`src/rtl/search_pkg.sv`:
```
// Shared constants and state encoding for the collision-search command loader.
package search_pkg;
    localparam logic [7:0]  OP_SEARCH  = 8'h01;
    localparam logic [31:0] ST_FOUND   = 32'h0000_0001;
    localparam logic [31:0] ST_TIMEOUT = 32'h0000_0002;
    localparam logic [31:0] ST_BAD_OP  = 32'hFFFF_FFFF;
    localparam int          MSG_WORDS  = 16;

    typedef enum logic [3:0] {
        S_HDR, S_MSG, S_CNT, S_INC, S_START, S_BUSY,
        S_RESP0, S_RESP1, S_RESP2, S_ERR
    } loader_state_t;
endpackage

```
`src/rtl/search_timeout_counter.sv`:
```
// Busy-cycle counter for the loader; expired is asserted while enabled and the count equals LIMIT.
module search_timeout_counter #(
    parameter logic [31:0] LIMIT = 32'd1_000_000
) (
    input  logic clk,
    input  logic reset,
    input  logic clear,
    input  logic enable,
    output logic expired
);
    logic [31:0] count;

    always_ff @(posedge clk or posedge reset) begin
        if (reset)       count <= '0;
        else if (clear)  count <= '0;
        else if (enable) count <= count + 32'd1;
    end

    assign expired = enable && (count == LIMIT);
endmodule

```
`src/rtl/search_command_loader.sv`:
```
// Framed command loader in front of one collision searcher.
// Optional busy timeout with abort is built only when SEARCH_TIMEOUT_EN is defined.
module search_command_loader
    import search_pkg::*;
#(
    parameter logic [31:0] TIMEOUT_CYCLES = 32'd1_000_000
) (
    input  logic         clk,
    input  logic         reset,
    input  logic         in_valid,
    output logic         in_ready,
    input  logic [31:0]  in_data,
    output logic         out_valid,
    input  logic         out_ready,
    output logic [31:0]  out_data,
    output logic         srch_start,
    output logic [4:0]   srch_target,
    output logic [511:0] srch_message,
    output logic [31:0]  srch_counter,
    output logic [31:0]  srch_increment,
    input  logic         srch_done,
    input  logic [31:0]  srch_result,
    input  logic [31:0]  srch_digests,
    output logic         srch_abort
);
    loader_state_t state;
    logic [3:0]    msgIdx;
    logic [31:0]   resultReg, digestReg;
    logic          inXfer, outXfer, timeoutHit;

    // Gated by reset so the host sees not-ready while reset is held.
    assign in_ready = !reset && (state inside {S_HDR, S_MSG, S_CNT, S_INC});
    assign inXfer   = in_valid && in_ready;
    assign outXfer  = out_valid && out_ready;

`ifdef SEARCH_TIMEOUT_EN
    search_timeout_counter #(.LIMIT(TIMEOUT_CYCLES)) uTimeout (
        .clk     (clk),
        .reset   (reset),
        .clear   (state == S_START),
        .enable  (state == S_BUSY),
        .expired (timeoutHit)
    );
`else
    logic unusedTimeout;
    assign unusedTimeout = ^TIMEOUT_CYCLES;
    assign timeoutHit    = 1'b0;
`endif

    always_ff @(posedge clk or posedge reset) begin
        if (reset) begin
            state          <= S_HDR;
            msgIdx         <= '0;
            resultReg      <= '0;
            digestReg      <= '0;
            out_valid      <= 1'b0;
            out_data       <= '0;
            srch_start     <= 1'b0;
            srch_abort     <= 1'b0;
            srch_target    <= '0;
            srch_message   <= '0;
            srch_counter   <= '0;
            srch_increment <= '0;
        end else begin
            srch_start <= 1'b0;
            srch_abort <= 1'b0;
            case (state)
                S_HDR: if (inXfer) begin
                    if (in_data[31:24] == OP_SEARCH) begin
                        srch_target <= in_data[4:0];
                        msgIdx      <= '0;
                        state       <= S_MSG;
                    end else begin
                        out_valid <= 1'b1;
                        out_data  <= ST_BAD_OP;
                        state     <= S_ERR;
                    end
                end
                S_MSG: if (inXfer) begin
                    // Word index i lands at bits [511-32*i -: 32]; ~i == 15-i for a 4-bit index.
                    srch_message[{~msgIdx, 5'd0} +: 32] <= in_data;
                    msgIdx <= msgIdx + 4'd1;
                    if (msgIdx == 4'(MSG_WORDS - 1)) state <= S_CNT;
                end
                S_CNT: if (inXfer) begin
                    srch_counter <= in_data;
                    state        <= S_INC;
                end
                S_INC: if (inXfer) begin
                    srch_increment <= in_data;
                    srch_start     <= 1'b1;
                    state          <= S_START;
                end
                S_START: state <= S_BUSY;
                S_BUSY: begin
                    // A done in the same cycle as the timeout takes priority.
                    if (srch_done || timeoutHit) begin
                        resultReg <= srch_result;
                        digestReg <= srch_digests;
                        out_valid <= 1'b1;
                        out_data  <= srch_done ? ST_FOUND : ST_TIMEOUT;
                        srch_abort <= !srch_done;
                        state     <= S_RESP0;
                    end
                end
                S_RESP0: if (outXfer) begin
                    out_data <= resultReg;
                    state    <= S_RESP1;
                end
                S_RESP1: if (outXfer) begin
                    out_data <= digestReg;
                    state    <= S_RESP2;
                end
                S_RESP2, S_ERR: if (outXfer) begin
                    out_valid <= 1'b0;
                    out_data  <= '0;
                    state     <= S_HDR;
                end
                default: state <= S_HDR;
            endcase
        end
    end
endmodule
```
`config.mk`:
```
export PLATFORM = asap7
export DESIGN_NAME = search_command_loader
export DESIGN_NICKNAME = d
export VERILOG_FILES = /design/src/rtl/search_pkg.sv /design/src/rtl/search_timeout_counter.sv /design/src/rtl/search_command_loader.sv
export SDC_FILE = /design/constraint.sdc
export NUM_CORES = 1
export LEC_CHECK = 0
export ABC_CLOCK_PERIOD_IN_PS = 6100
export BUFFER_PORTS_ARGS = -buffer_cell BUFx2_ASAP7_75t_R
export CORE_MARGIN = 1.2
export CORE_UTILIZATION = 40
export CORNER = WC
export CTS_BUF_LIST = BUFx16f_ASAP7_75t_R
export DETAILED_ROUTE_END_ITERATION = 8
export HOLD_SLACK_MARGIN = 12.0
export PLACE_DENSITY = 0.61
export SETUP_SLACK_MARGIN = 5.0
export SYNTH_ARGS = -nofsm -noshare
export SYNTH_HDL_FRONTEND = slang
export SYNTH_SLANG_ARGS = --single-unit
```
`constraint.sdc`:
```
# times in ps, capacitances in fF
create_clock -name clk -period 6100 [get_ports clk]
set_input_delay 610 -clock clk [delete_from_list [all_inputs] [get_ports clk]]
set_output_delay 610 -clock clk [all_outputs]
set_load 3 [all_outputs]
```
==> results of run 1 <==
state kept, by name, summed over array words and instances, names as in the netlist:
name,count
resultReg,32
msgIdx,4
digestReg,32
srch_message,512
state,4
out_valid,1
srch_start,1
srch_counter,32
srch_target,5
out_data,32
srch_increment,32
report_power, final:
group          switching, mW  internal (mW)
logic                 0.0740         0.0572
registers             0.0149          0.123
clock network         0.0382         0.0390
total                  0.127          0.219
final cells by class:
class,count,area [µm²]
inverters,631,27.7
tie cells,688,30.1
clock buffers,43,13.8
flip-flops and latches,687,260
well taps,311,9.07
multi-input cells,1558,149
repair buffers,768,57.2
fillers,6037,581
clock inverters,27,1.85
critical path: stages:
cell and delay [ps]:
BUFx2 38, NOR2x1 25, BUFx2 40
logic make-up (layout without fill, tap and decap cells):
family	Yosys count	in the layout	share of synthesized area [%]
simple gates	791	791	15.7
compound gates	766	766	16.8
xor+xnor	1	1	0.0351
flops	687	687	57.0
other cells	2	688	0.0191
buf+inv	875	1469	10.5
metrics by stage:
step | utilization (%) | power (mW) | hold WS, ps | instance area [µm²]
finish | 48.6 | 0.352 | 83.2 | 549
global route | 48.6 | 0.363 | 85.4 | 549
CTS | 48.5 | 0.352 | 83.3 | 548
detailed placement | 47.1 | 0.276 | 83.0 | 533
global placement | 47.1 | 0.275 | 82.3 | 533
floorplan | - | 0.248 | 79.1 | 487
cells in the final DEF (no fill, tap or decap), types with 16 or more instances in the layout:
cell type | Yosys | routed
OA21x2 | 488 | 488
AND3x1 | 34 | 34
NAND2x1 | 417 | 417
BUFx2 | 186 | 744
AND4x1 | 117 | 117
TIEHIx1 | 1 | 687
INVx1 | 629 | 633
AO21x1 | 231 | 231
BUFx16f | 0 | 43
AND2x2 | 108 | 108
DFFASRHQNx1 | 687 | 687
BUFx5 | 0 | 16
OR2x2 | 71 | 71
AOI22x1 | 31 | 31
per-layer routing:
layer  up-vias  wire length (µm)
M1       11500                 -
M2       19500              4980
M3        2840              6330
M4         516              2060
M5           0               512
M6           0                 0
M7           -                 0
worst max-delay path by stage:
stage                     startpoint                end  slack (ps)  cells past startpoint
after floorplan                reset  srch_message[161]        1314                      7
after global placement         reset  srch_message[187]        4772                      6
after detailed placement       reset  srch_message[187]        4766                      6
after CTS                      reset           in_ready        4777                      3
after global routing           reset           in_ready        4772                      3
final                          reset           in_ready        4776                      3
==> summary.txt, run 1 <==
Die
  • Core Rows: roughly 120
  • Chip Width: about 36 µm
  • Die outline height: between 30 and 40 µm
  • Area of the die: between 1000 and 1500 µm²
  • Core Box Area: roughly 1100 µm²
  • Initial standard-cell utilization of the core: around two fifths
  • Ports: between 700 and 800

Route
  • Detailed router's first-iteration violation count: 809
  • Total routed wirelength: approximately 14000 µm
  • Wire length per cell: 2.95 µm
  • Count of nets left with antenna violations after detail routing: 0
  • Via count: 34300
  • Post-DR vias/cell: between 7 and 8
  • DRC violation count after routing: 0
  • Number of iterations in the first detailed-routing pass: 4

Synth
  • Leading area contributor after synthesis: DFFASRHQNx1
  • Synth top area share: 57.0%
  • Top cells by instance count after synthesis: DFFASRHQNx1, INVx1, OA21x2
  • Sequential area share after synthesis: 57.0%
  • Mean instance size in the synthesized netlist: approximately 0.15 µm²
  • Post-synth design cell area: roughly 460 µm²
  • Async set-reset flop share out of synthesis: 100%
  • Unique masters post-synth: 34
  • Leading register cell type out of synthesis: DFFASRHQNx1
  • Leading post-synthesis cells by cell area: DFFASRHQNx1, OA21x2, NAND2x1
  • Library cell with the highest instance count after synthesis: DFFASRHQNx1
  • Flip-flop and latch count after synthesis: 687
  • Synth Warn #: 1
  • Syn Inst Count: about 3100

Run status
  • Status: finished with violations
  • Violations in the final reports: slew limit

Min path
  • Hold Path Depth: 1
  • Worst-case hold path end point: out_data[15]
  • Type of the tightest min-delay check: reg -> reg
  • Start point of the worst hold path: out_data[15]

Pwr
  • Static power due to leakage: between 5000 and 6000 nW
  • Pwr Density: 641 nW/µm²
  • Peak ir drop on the vdd network: around 0.29 mV

GRT
  • Busiest layer in global routing: M2
  • Overall overflow remaining after global route: 0
  • Total Routing Usage GR: between 10% and 20%
  • Via count of the first global-routing pass: 28400
  • M4 capacity usage during global routing: 4.88%
  • Global-route track usage on M3: 23.4%
  • GR M2 Demand/Resource: 29.7%
  • Wire length of the first global-routing pass: just under 20000 µm
  • Largest net degree at the start of global routing: 84

Clock network
  • Buffer type at the clock tree root: BUFx16f
  • Buffer count from post-CTS setup fixing: 0
  • CTS Hold Buffers Added: 0
  • Number of H-tree branching levels: 2
  • Buffers from clock root to sink, at most: 3
  • Number of sinks driven by the clock tree: ~690
  • Clock transition at path regs: between 20 and 25 ps
  • Num CTS Buffers: between 40 and 50
  • CTS tree: done
  • Post-CTS resize count: 0
  • Worst-Skew Late Latency: approximately 120 ps

Setup path
  • Worst reg2reg startpoint: state[0]
  • R2R Path End: srch_message[188]
  • CP endpoint kind: primary output
  • Worst endpoint data arrival time: around 710 ps
  • Required time of the critical path: about 5500 ps
  • Reg-to-reg setup timing slack: slightly above 5000 ps
  • Startpoint type of the worst setup path: input pin
  • Critical setup path kind: in -> out
  • Highest net fanout along the worst path: 5
  • Logic depth of the worst register-to-register path: 8

Timing
  • RSZ-0062 raised after global routing: no
  • Post-layout min period: ~1300 ps
  • Maximum clock frequency: 0.755 GHz
  • Worst path setup slack after routing: between 4000 and 5000 ps
  • Period utilization: a little over a fifth
  • Endpoints failing setup: 0
  • Worst clock skew: roughly 13 ps
  • Setup TNS: 0 ps
  • Number of hold violations in the final report: 0
  • Pins over their slew limit: 15
  • Measured slew at the worst slew-check pin: about 330 ps
  • Slew HR: -2.79%

Finish
  • Final non-filler cell total: around 4700
  • Number of diodes added for antenna fixing: 0
  • Area growth from synthesis to layout: 20.0%
  • Layout net count: roughly 4500
  • Share of cells above drive strength 1: 34.2%

Placement
  • Pre-CTS worst setup slack: approximately 4800 ps
  • Weighted congestion reported at the end of routability-driven placement: between 0.5 and 0.6
  • Estimated wirelength of the detail-placed design: ~9600 µm
  • Quantity of I/O buffers inserted on ports: between 700 and 800
  • Number of cells in the design after placement: between 4000 and 5000

Run
  • Count of maximum capacitance violations: 0
No activity file was read; power rests on OpenSTA's default activity.
==> run 2: changes to the inputs <==
- ABC_CLOCK_PERIOD_IN_PS: 6100 -> 1302
- clock period: 6100 -> 1302 ps (I/O delays scaled with it)
==> run 2 against run 1 <==
  * Total power rose to 4.6 times the previous value
  * Critical path depth up 4
  * Non-clock buffer count up 2
  * Sequential share of layout area about the same
  * Critical path type is now reg -> reg
  * Die area unchanged
  * First-iteration DRC count up 11%
  * Global-route usage up 0.12 points
  * Via count down 0.28%
  * The flow now finishes without violations
  * Critical endpoint is now srch_message[177]
  * Clock-buffer cell count unchanged
  * Clock power rose to 4.7 times the previous value
==> summary.txt, run 2 (synthesized netlist as in run 1, its figures left out) <==
Setup path
  • CP endpoint kind: register
  • Required time of the critical path: approximately 1400 ps
  • Critical setup path kind: reg -> reg
  • Startpoint type of the worst setup path: register
  • Worst endpoint data arrival time: between 900 and 1000 ps
  • Reg-to-reg setup timing slack: approximately 460 ps
  • Highest net fanout along the worst path: 38

Timing
  • Maximum clock frequency: 1.19 GHz
  • Period utilization: between 60 and 70%
  • RSZ-0062 raised after global routing: no
  • Setup TNS: 0 ps
  • Worst clock skew: around 13 ps
  • Endpoints failing setup: 0
  • Post-layout min period: about 840 ps
  • Number of hold violations in the final report: 0
  • Measured slew at the worst slew-check pin: between 200 and 300 ps
  • Pins over their slew limit: 0
  • Slew HR: 11.0%

Clock network
  • Num CTS Buffers: 41
  • CTS tree: done
  • CTS Hold Buffers Added: 0
  • Worst-Skew Late Latency: between 100 and 150 ps
  • Clock transition at path regs: ~24 ps
  • Buffer type at the clock tree root: BUFx16f
  • Buffer count from post-CTS setup fixing: 0
  • Buffers from clock root to sink, at most: 3
  • Number of H-tree branching levels: 2
  • Post-CTS resize count: 0
  • Number of sinks driven by the clock tree: between 600 and 700

Pwr
  • Combinational group share of total power: a little under two fifths
  • Peak ir drop on the vdd network: approximately 1.5 mV
  • Pwr Density: around 3000 nW/µm²
  • Internal power: roughly 1 mW
  • Static power due to leakage: about 5600 nW
  • Sequential cell fraction of total power: between 40% and 50%
  • NetSw: around 0.59 mW
  • Switch share: ~37%
  • Share of power burned in the clock network: 22.2%

Finish
  • Area growth from synthesis to layout: 20.0%
  • Most common library cell in the layout ignoring fill and taps: BUFx2
  • Number of filler instances in the final layout: 6200
  • Commonest cells after routing, fill and taps aside: BUFx2, DFFASRHQNx1, TIEHIx1
  • Flip-flop count of the largest register after layout: around 510
  • Share of cells above drive strength 1: roughly a third
  • Top register by number of flip-flops: srch_message
  • Design Area, Final: around 550 µm²
  • Number of diodes added for antenna fixing: 0
  • Layout net count: about 4500

Placement
  • Quantity of I/O buffers inserted on ports: 716
  • Placed cell areas: ~530 µm²
  • Weighted congestion reported at the end of routability-driven placement: 0.573
  • Estimated wirelength of the detail-placed design: slightly below 10000 µm

Route
  • Detailed router's first-iteration violation count: approximately 890
  • Wire length per cell: 2.97 µm
  • Post-DR vias/cell: between 7 and 8
  • Count of nets left with antenna violations after detail routing: 0
  • DRC violation count after routing: 0
  • Number of iterations in the first detailed-routing pass: 4
  • Via count: around 34000
  • Total routed wirelength: approximately 14000 µm

GRT
  • Wire length of the first global-routing pass: just under 20000 µm
  • Largest net degree at the start of global routing: a little under 80
  • Total Routing Usage GR: 12.4%
  • Overall overflow remaining after global route: 0
  • Via count of the first global-routing pass: 28500

Run status
  • Status: finished clean

Die
  • Chip Width: 36.2 µm
  • Die outline height: 36.2 µm
  • Core Box Area: 1130 µm²
  • Core Rows: 124
  • Area of the die: about 1300 µm²
  • Ports: 718
  • Initial standard-cell utilization of the core: between 40 and 50%

Run
  • Count of maximum capacitance violations: 0

Min path
  • Type of the tightest min-delay check: in -> reg
-- run 2: per-layer routing --
metal / track usage [%] / wire (µm)
M2: 30.5 / 5140
M3: 23.8 / 6420
M4: 4.15 / 1920
M5: 2.58 / 513
M6: 0 / 0
M7: 0 / 0
-- run 2: power by group through the flow --
stage | Sequential, mW | Clock [mW] | Combinational (mW)
2_1_floorplan | 0.647 | 0 | 0.478
3_3_place_gp | 0.658 | 0 | 0.612
3_5_place_dp | 0.658 | 0 | 0.613
4_1_cts | 0.651 | 0.363 | 0.615
5_1_grt | 0.657 | 0.378 | 0.643
6_report | 0.651 | 0.361 | 0.614
-- run 2: cell type report --
cell class	count	area, µm²	area share, %
sequential	687	260	47.4
multi-input combinational	1558	149	27.1
timing repair buffer	770	57.0	10.4
tie	688	30.1	5.48
inverter	631	28.0	5.10
clock buffer	43	13.8	2.51
tap	311	9.07	1.65
clock inverter	27	1.85	0.337
-- run 2: through the flow --
stage | worst slack (ps) | hold slack (ps) | std cells | util, % | power (mW)
detailed placement | 465 | 83.4 | 4645 | 47.2 | 1.27
finish | 459 | 45.9 | 4715 | 48.6 | 1.63
floorplan | 65.2 | 79.1 | 3808 | - | 1.13
global placement | 470 | 82.6 | 4645 | 47.2 | 1.27
global route | 436 | 36.4 | 4715 | 48.6 | 1.68
CTS | 473 | 35.3 | 4715 | 48.6 | 1.63
-- run 2: critical path: stages, from the launching register on --
cell and delay, ps:
DFFASRHQNx1 98, INVx2 105, AND5x1 173, BUFx2 128
AND4x1 72, BUFx2 100, AND4x1 71, AO21x1 28
-- run 2: path summary, 6_finish.rpt --
check	from	end	cells past startpoint
max	state[0]	srch_message[177]	7
min	srch_digests[17]	digestReg[17]	2
max reg2reg	state[0]	srch_message[177]	7
min reg2reg	out_data[15]	out_data[15]	1
max in group asynchronous	reset	srch_message[40]	4
min in group asynchronous	reset	out_data[18]	2
==> run 3: changes to the inputs <==
- ABC_CLOCK_PERIOD_IN_PS: 1302 -> 750
- PLACE_DENSITY: 0.61 -> 0.63
- clock period: 1302 -> 750 ps (I/O delays scaled with it)
==> run 3 against run 2 <==
  * Worst hold slack worse by 20 ps
  * Total power rose by 74%
  * First-iteration DRC count is 11% higher
  * Sequential share of layout area is 0.91 points lower
  * Maximum frequency grew 23%
  * Register-to-register slack worse by 400 ps
  * Final area grew 2.0%
  * Largest cell class unchanged
  * Critical path type unchanged
  * Wire length up 0.69%
  * Non-clock buffer count rose by 142
  * Critical path depth did not move
  * Sequential cell count is the same
==> summary.txt, run 3 (synthesized netlist as in run 1, its figures left out) <==
Route
  • Wire length per cell: between 2 and 3 µm
  • Count of nets left with antenna violations after detail routing: 0
  • Post-DR vias/cell: 7.18
  • Number of iterations in the first detailed-routing pass: 5
  • M4 layer wire length in the routed design: 2010 µm
  • DRC violation count after routing: 0
  • Detailed router's first-iteration violation count: 995
  • Routed length on M3: 6550 µm
  • Total routed wirelength: roughly 14000 µm
  • Routed M2 length: between 4000 and 5000 µm
  • Via count: between 30000 and 40000

Setup path
  • Highest net fanout along the worst path: 64
  • Worst reg2reg startpoint: state[2]
  • R2R Path End: srch_message[58]
  • Worst endpoint data arrival time: 768 ps
  • CP endpoint kind: register
  • Startpoint type of the worst setup path: register
  • Critical setup path kind: reg -> reg
  • Required time of the critical path: roughly 830 ps
  • Logic depth of the worst register-to-register path: 7
  • Reg-to-reg setup timing slack: 63 ps

Die
  • Die outline height: roughly 36 µm
  • Area of the die: 1310 µm²
  • Chip Width: 36.2 µm
  • Ports: roughly 720
  • Initial standard-cell utilization of the core: a little over 40%
  • Core Box Area: 1130 µm²
  • Core Rows: around 120

Finish
  • Design Area, Final: 560 µm²
  • Most common library cell in the layout ignoring fill and taps: BUFx2
  • Flip-flop count of the largest register after layout: ~510
  • Share of cells above drive strength 1: 36.3%
  • Layout net count: 4620
  • Area growth from synthesis to layout: 22.4%
  • Commonest cells after routing, fill and taps aside: BUFx2, DFFASRHQNx1, TIEHIx1
  • Number of diodes added for antenna fixing: 0
  • Top register by number of flip-flops: srch_message

Min path
  • Worst-case hold path end point: digestReg[12]
  • Hold Path Depth: 3
  • Start point of the worst hold path: srch_digests[12]
  • Type of the tightest min-delay check: in -> reg

Timing
  • Setup TNS: 0 ps
  • Number of hold violations in the final report: 0
  • Maximum clock frequency: ~1.5 GHz
  • Post-layout min period: about 690 ps
  • Measured slew at the worst slew-check pin: 292 ps
  • Period utilization: around nine tenths
  • RSZ-0062 raised after global routing: no
  • Slew HR: a little under 9%
  • Endpoints failing setup: 0
  • Pins over their slew limit: 0
  • Worst clock skew: around 14 ps

Placement
  • Quantity of I/O buffers inserted on ports: between 700 and 800
  • Estimated wirelength of the detail-placed design: 9840 µm
  • Weighted congestion reported at the end of routability-driven placement: 0.590
  • Placed cell areas: about 540 µm²

GRT
  • Overall overflow remaining after global route: 0
  • Via count of the first global-routing pass: 29300
  • Total Routing Usage GR: between 10 and 15%
  • Largest net degree at the start of global routing: 91
  • Wire length of the first global-routing pass: between 15000 and 20000 µm

Run status
  • Status: finished clean

Clock network
  • Num CTS Buffers: 41
  • Buffer type at the clock tree root: BUFx16f
  • Number of H-tree branching levels: 2
  • Buffers from clock root to sink, at most: 3
  • Worst-Skew Late Latency: roughly 120 ps
  • CTS tree: done
  • Number of sinks driven by the clock tree: just under 700
  • Clock transition at path regs: between 20 and 25 ps

Pwr
  • Pwr Density: slightly above 5000 nW/µm²
  • Peak ir drop on the vdd network: 2.39 mV
  • Static power due to leakage: between 5000 and 6000 nW

Run
  • Count of maximum capacitance violations: 0
-- run 3: cell count changes in the layout (fill, tap and decap cells not counted), sizes merged --
cell	previous run	this run
INV	657	656
BUF	813	953
-- run 3: how the worst max path moves through the flow --
| stage | slack (ps) | depth (start not counted) | end | from |
|---|---|---|---|---|
| 2_1_floorplan | 8 | 7 | srch_message[161] | reset |
| 3_3_place_gp | 100 | 7 | srch_message[42] | state[2] |
| 3_5_place_dp | 91 | 7 | srch_message[58] | state[2] |
| 4_1_cts | 84 | 7 | srch_message[58] | state[2] |
| 5_1_grt | 47 | 7 | srch_message[58] | state[2] |
| 6_report | 63 | 7 | srch_message[58] | state[2] |
-- run 3: routing by layer --
metal / GRT usage [%] / vias to the layer above
M3: 24.3 / 2960
M4: 4.34 / 505
M6: 0 / 4
M1: - / 11800
M5: 2.68 / 8
M2: 30.1 / 19600
M7: 0 / -
-- run 3: power by group --
group          total [mW]  internal [mW]  leakage (nW)  switching, mW
sequential           1.12           1.00          1720          0.121
clock               0.610          0.303           315          0.307
combinational        1.09          0.475          3720          0.613
-- run 3: through the flow --
stage / power (mW) / utilization (%) / hold slack [ps] / setup slack, ps / std cells
6_report: 2.82 / 49.5 / 25.9 / 62.9 / 4854
5_1_grt: 2.91 / 49.5 / 17.6 / 47.0 / 4854
4_1_cts: 2.83 / 49.5 / 12.1 / 83.6 / 4854
3_5_place_dp: 2.22 / 47.5 / 82.8 / 91.0 / 4669
3_3_place_gp: 2.21 / 47.5 / 82.2 / 100 / 4669
2_1_floorplan: 1.95 / - / 79.1 / 8.07 / 3808
-- run 3: worst max-delay path, cell delays in order, from the launching register on --
cell and delay, ps:
DFFASRHQNx1 131, NAND2x1 31, OR5x1 139, BUFx2 70
OR5x1 70, BUFx5 72, NAND2x1 47, OA21x2 40
-- run 3: timing repair --
action / in CTS / in global routing
setup buffers: 0 / 0
hold endpoints to repair: 116 / 0
hold buffers: 118 / 0
resized for setup: 0 / 0
-- run 3: final cells by class --
class                           instances  area, µm²
Clock buffer                           41       13.2
Fill cell                            5974        570
Tap cell                              311       9.07
Inverter                              631       28.2
Sequential cell                       687        260
Tie cell                              688       30.1
Clock inverter                         26       1.79
Timing Repair Buffer                  912       68.4
Multi-Input combinational cell       1558        149
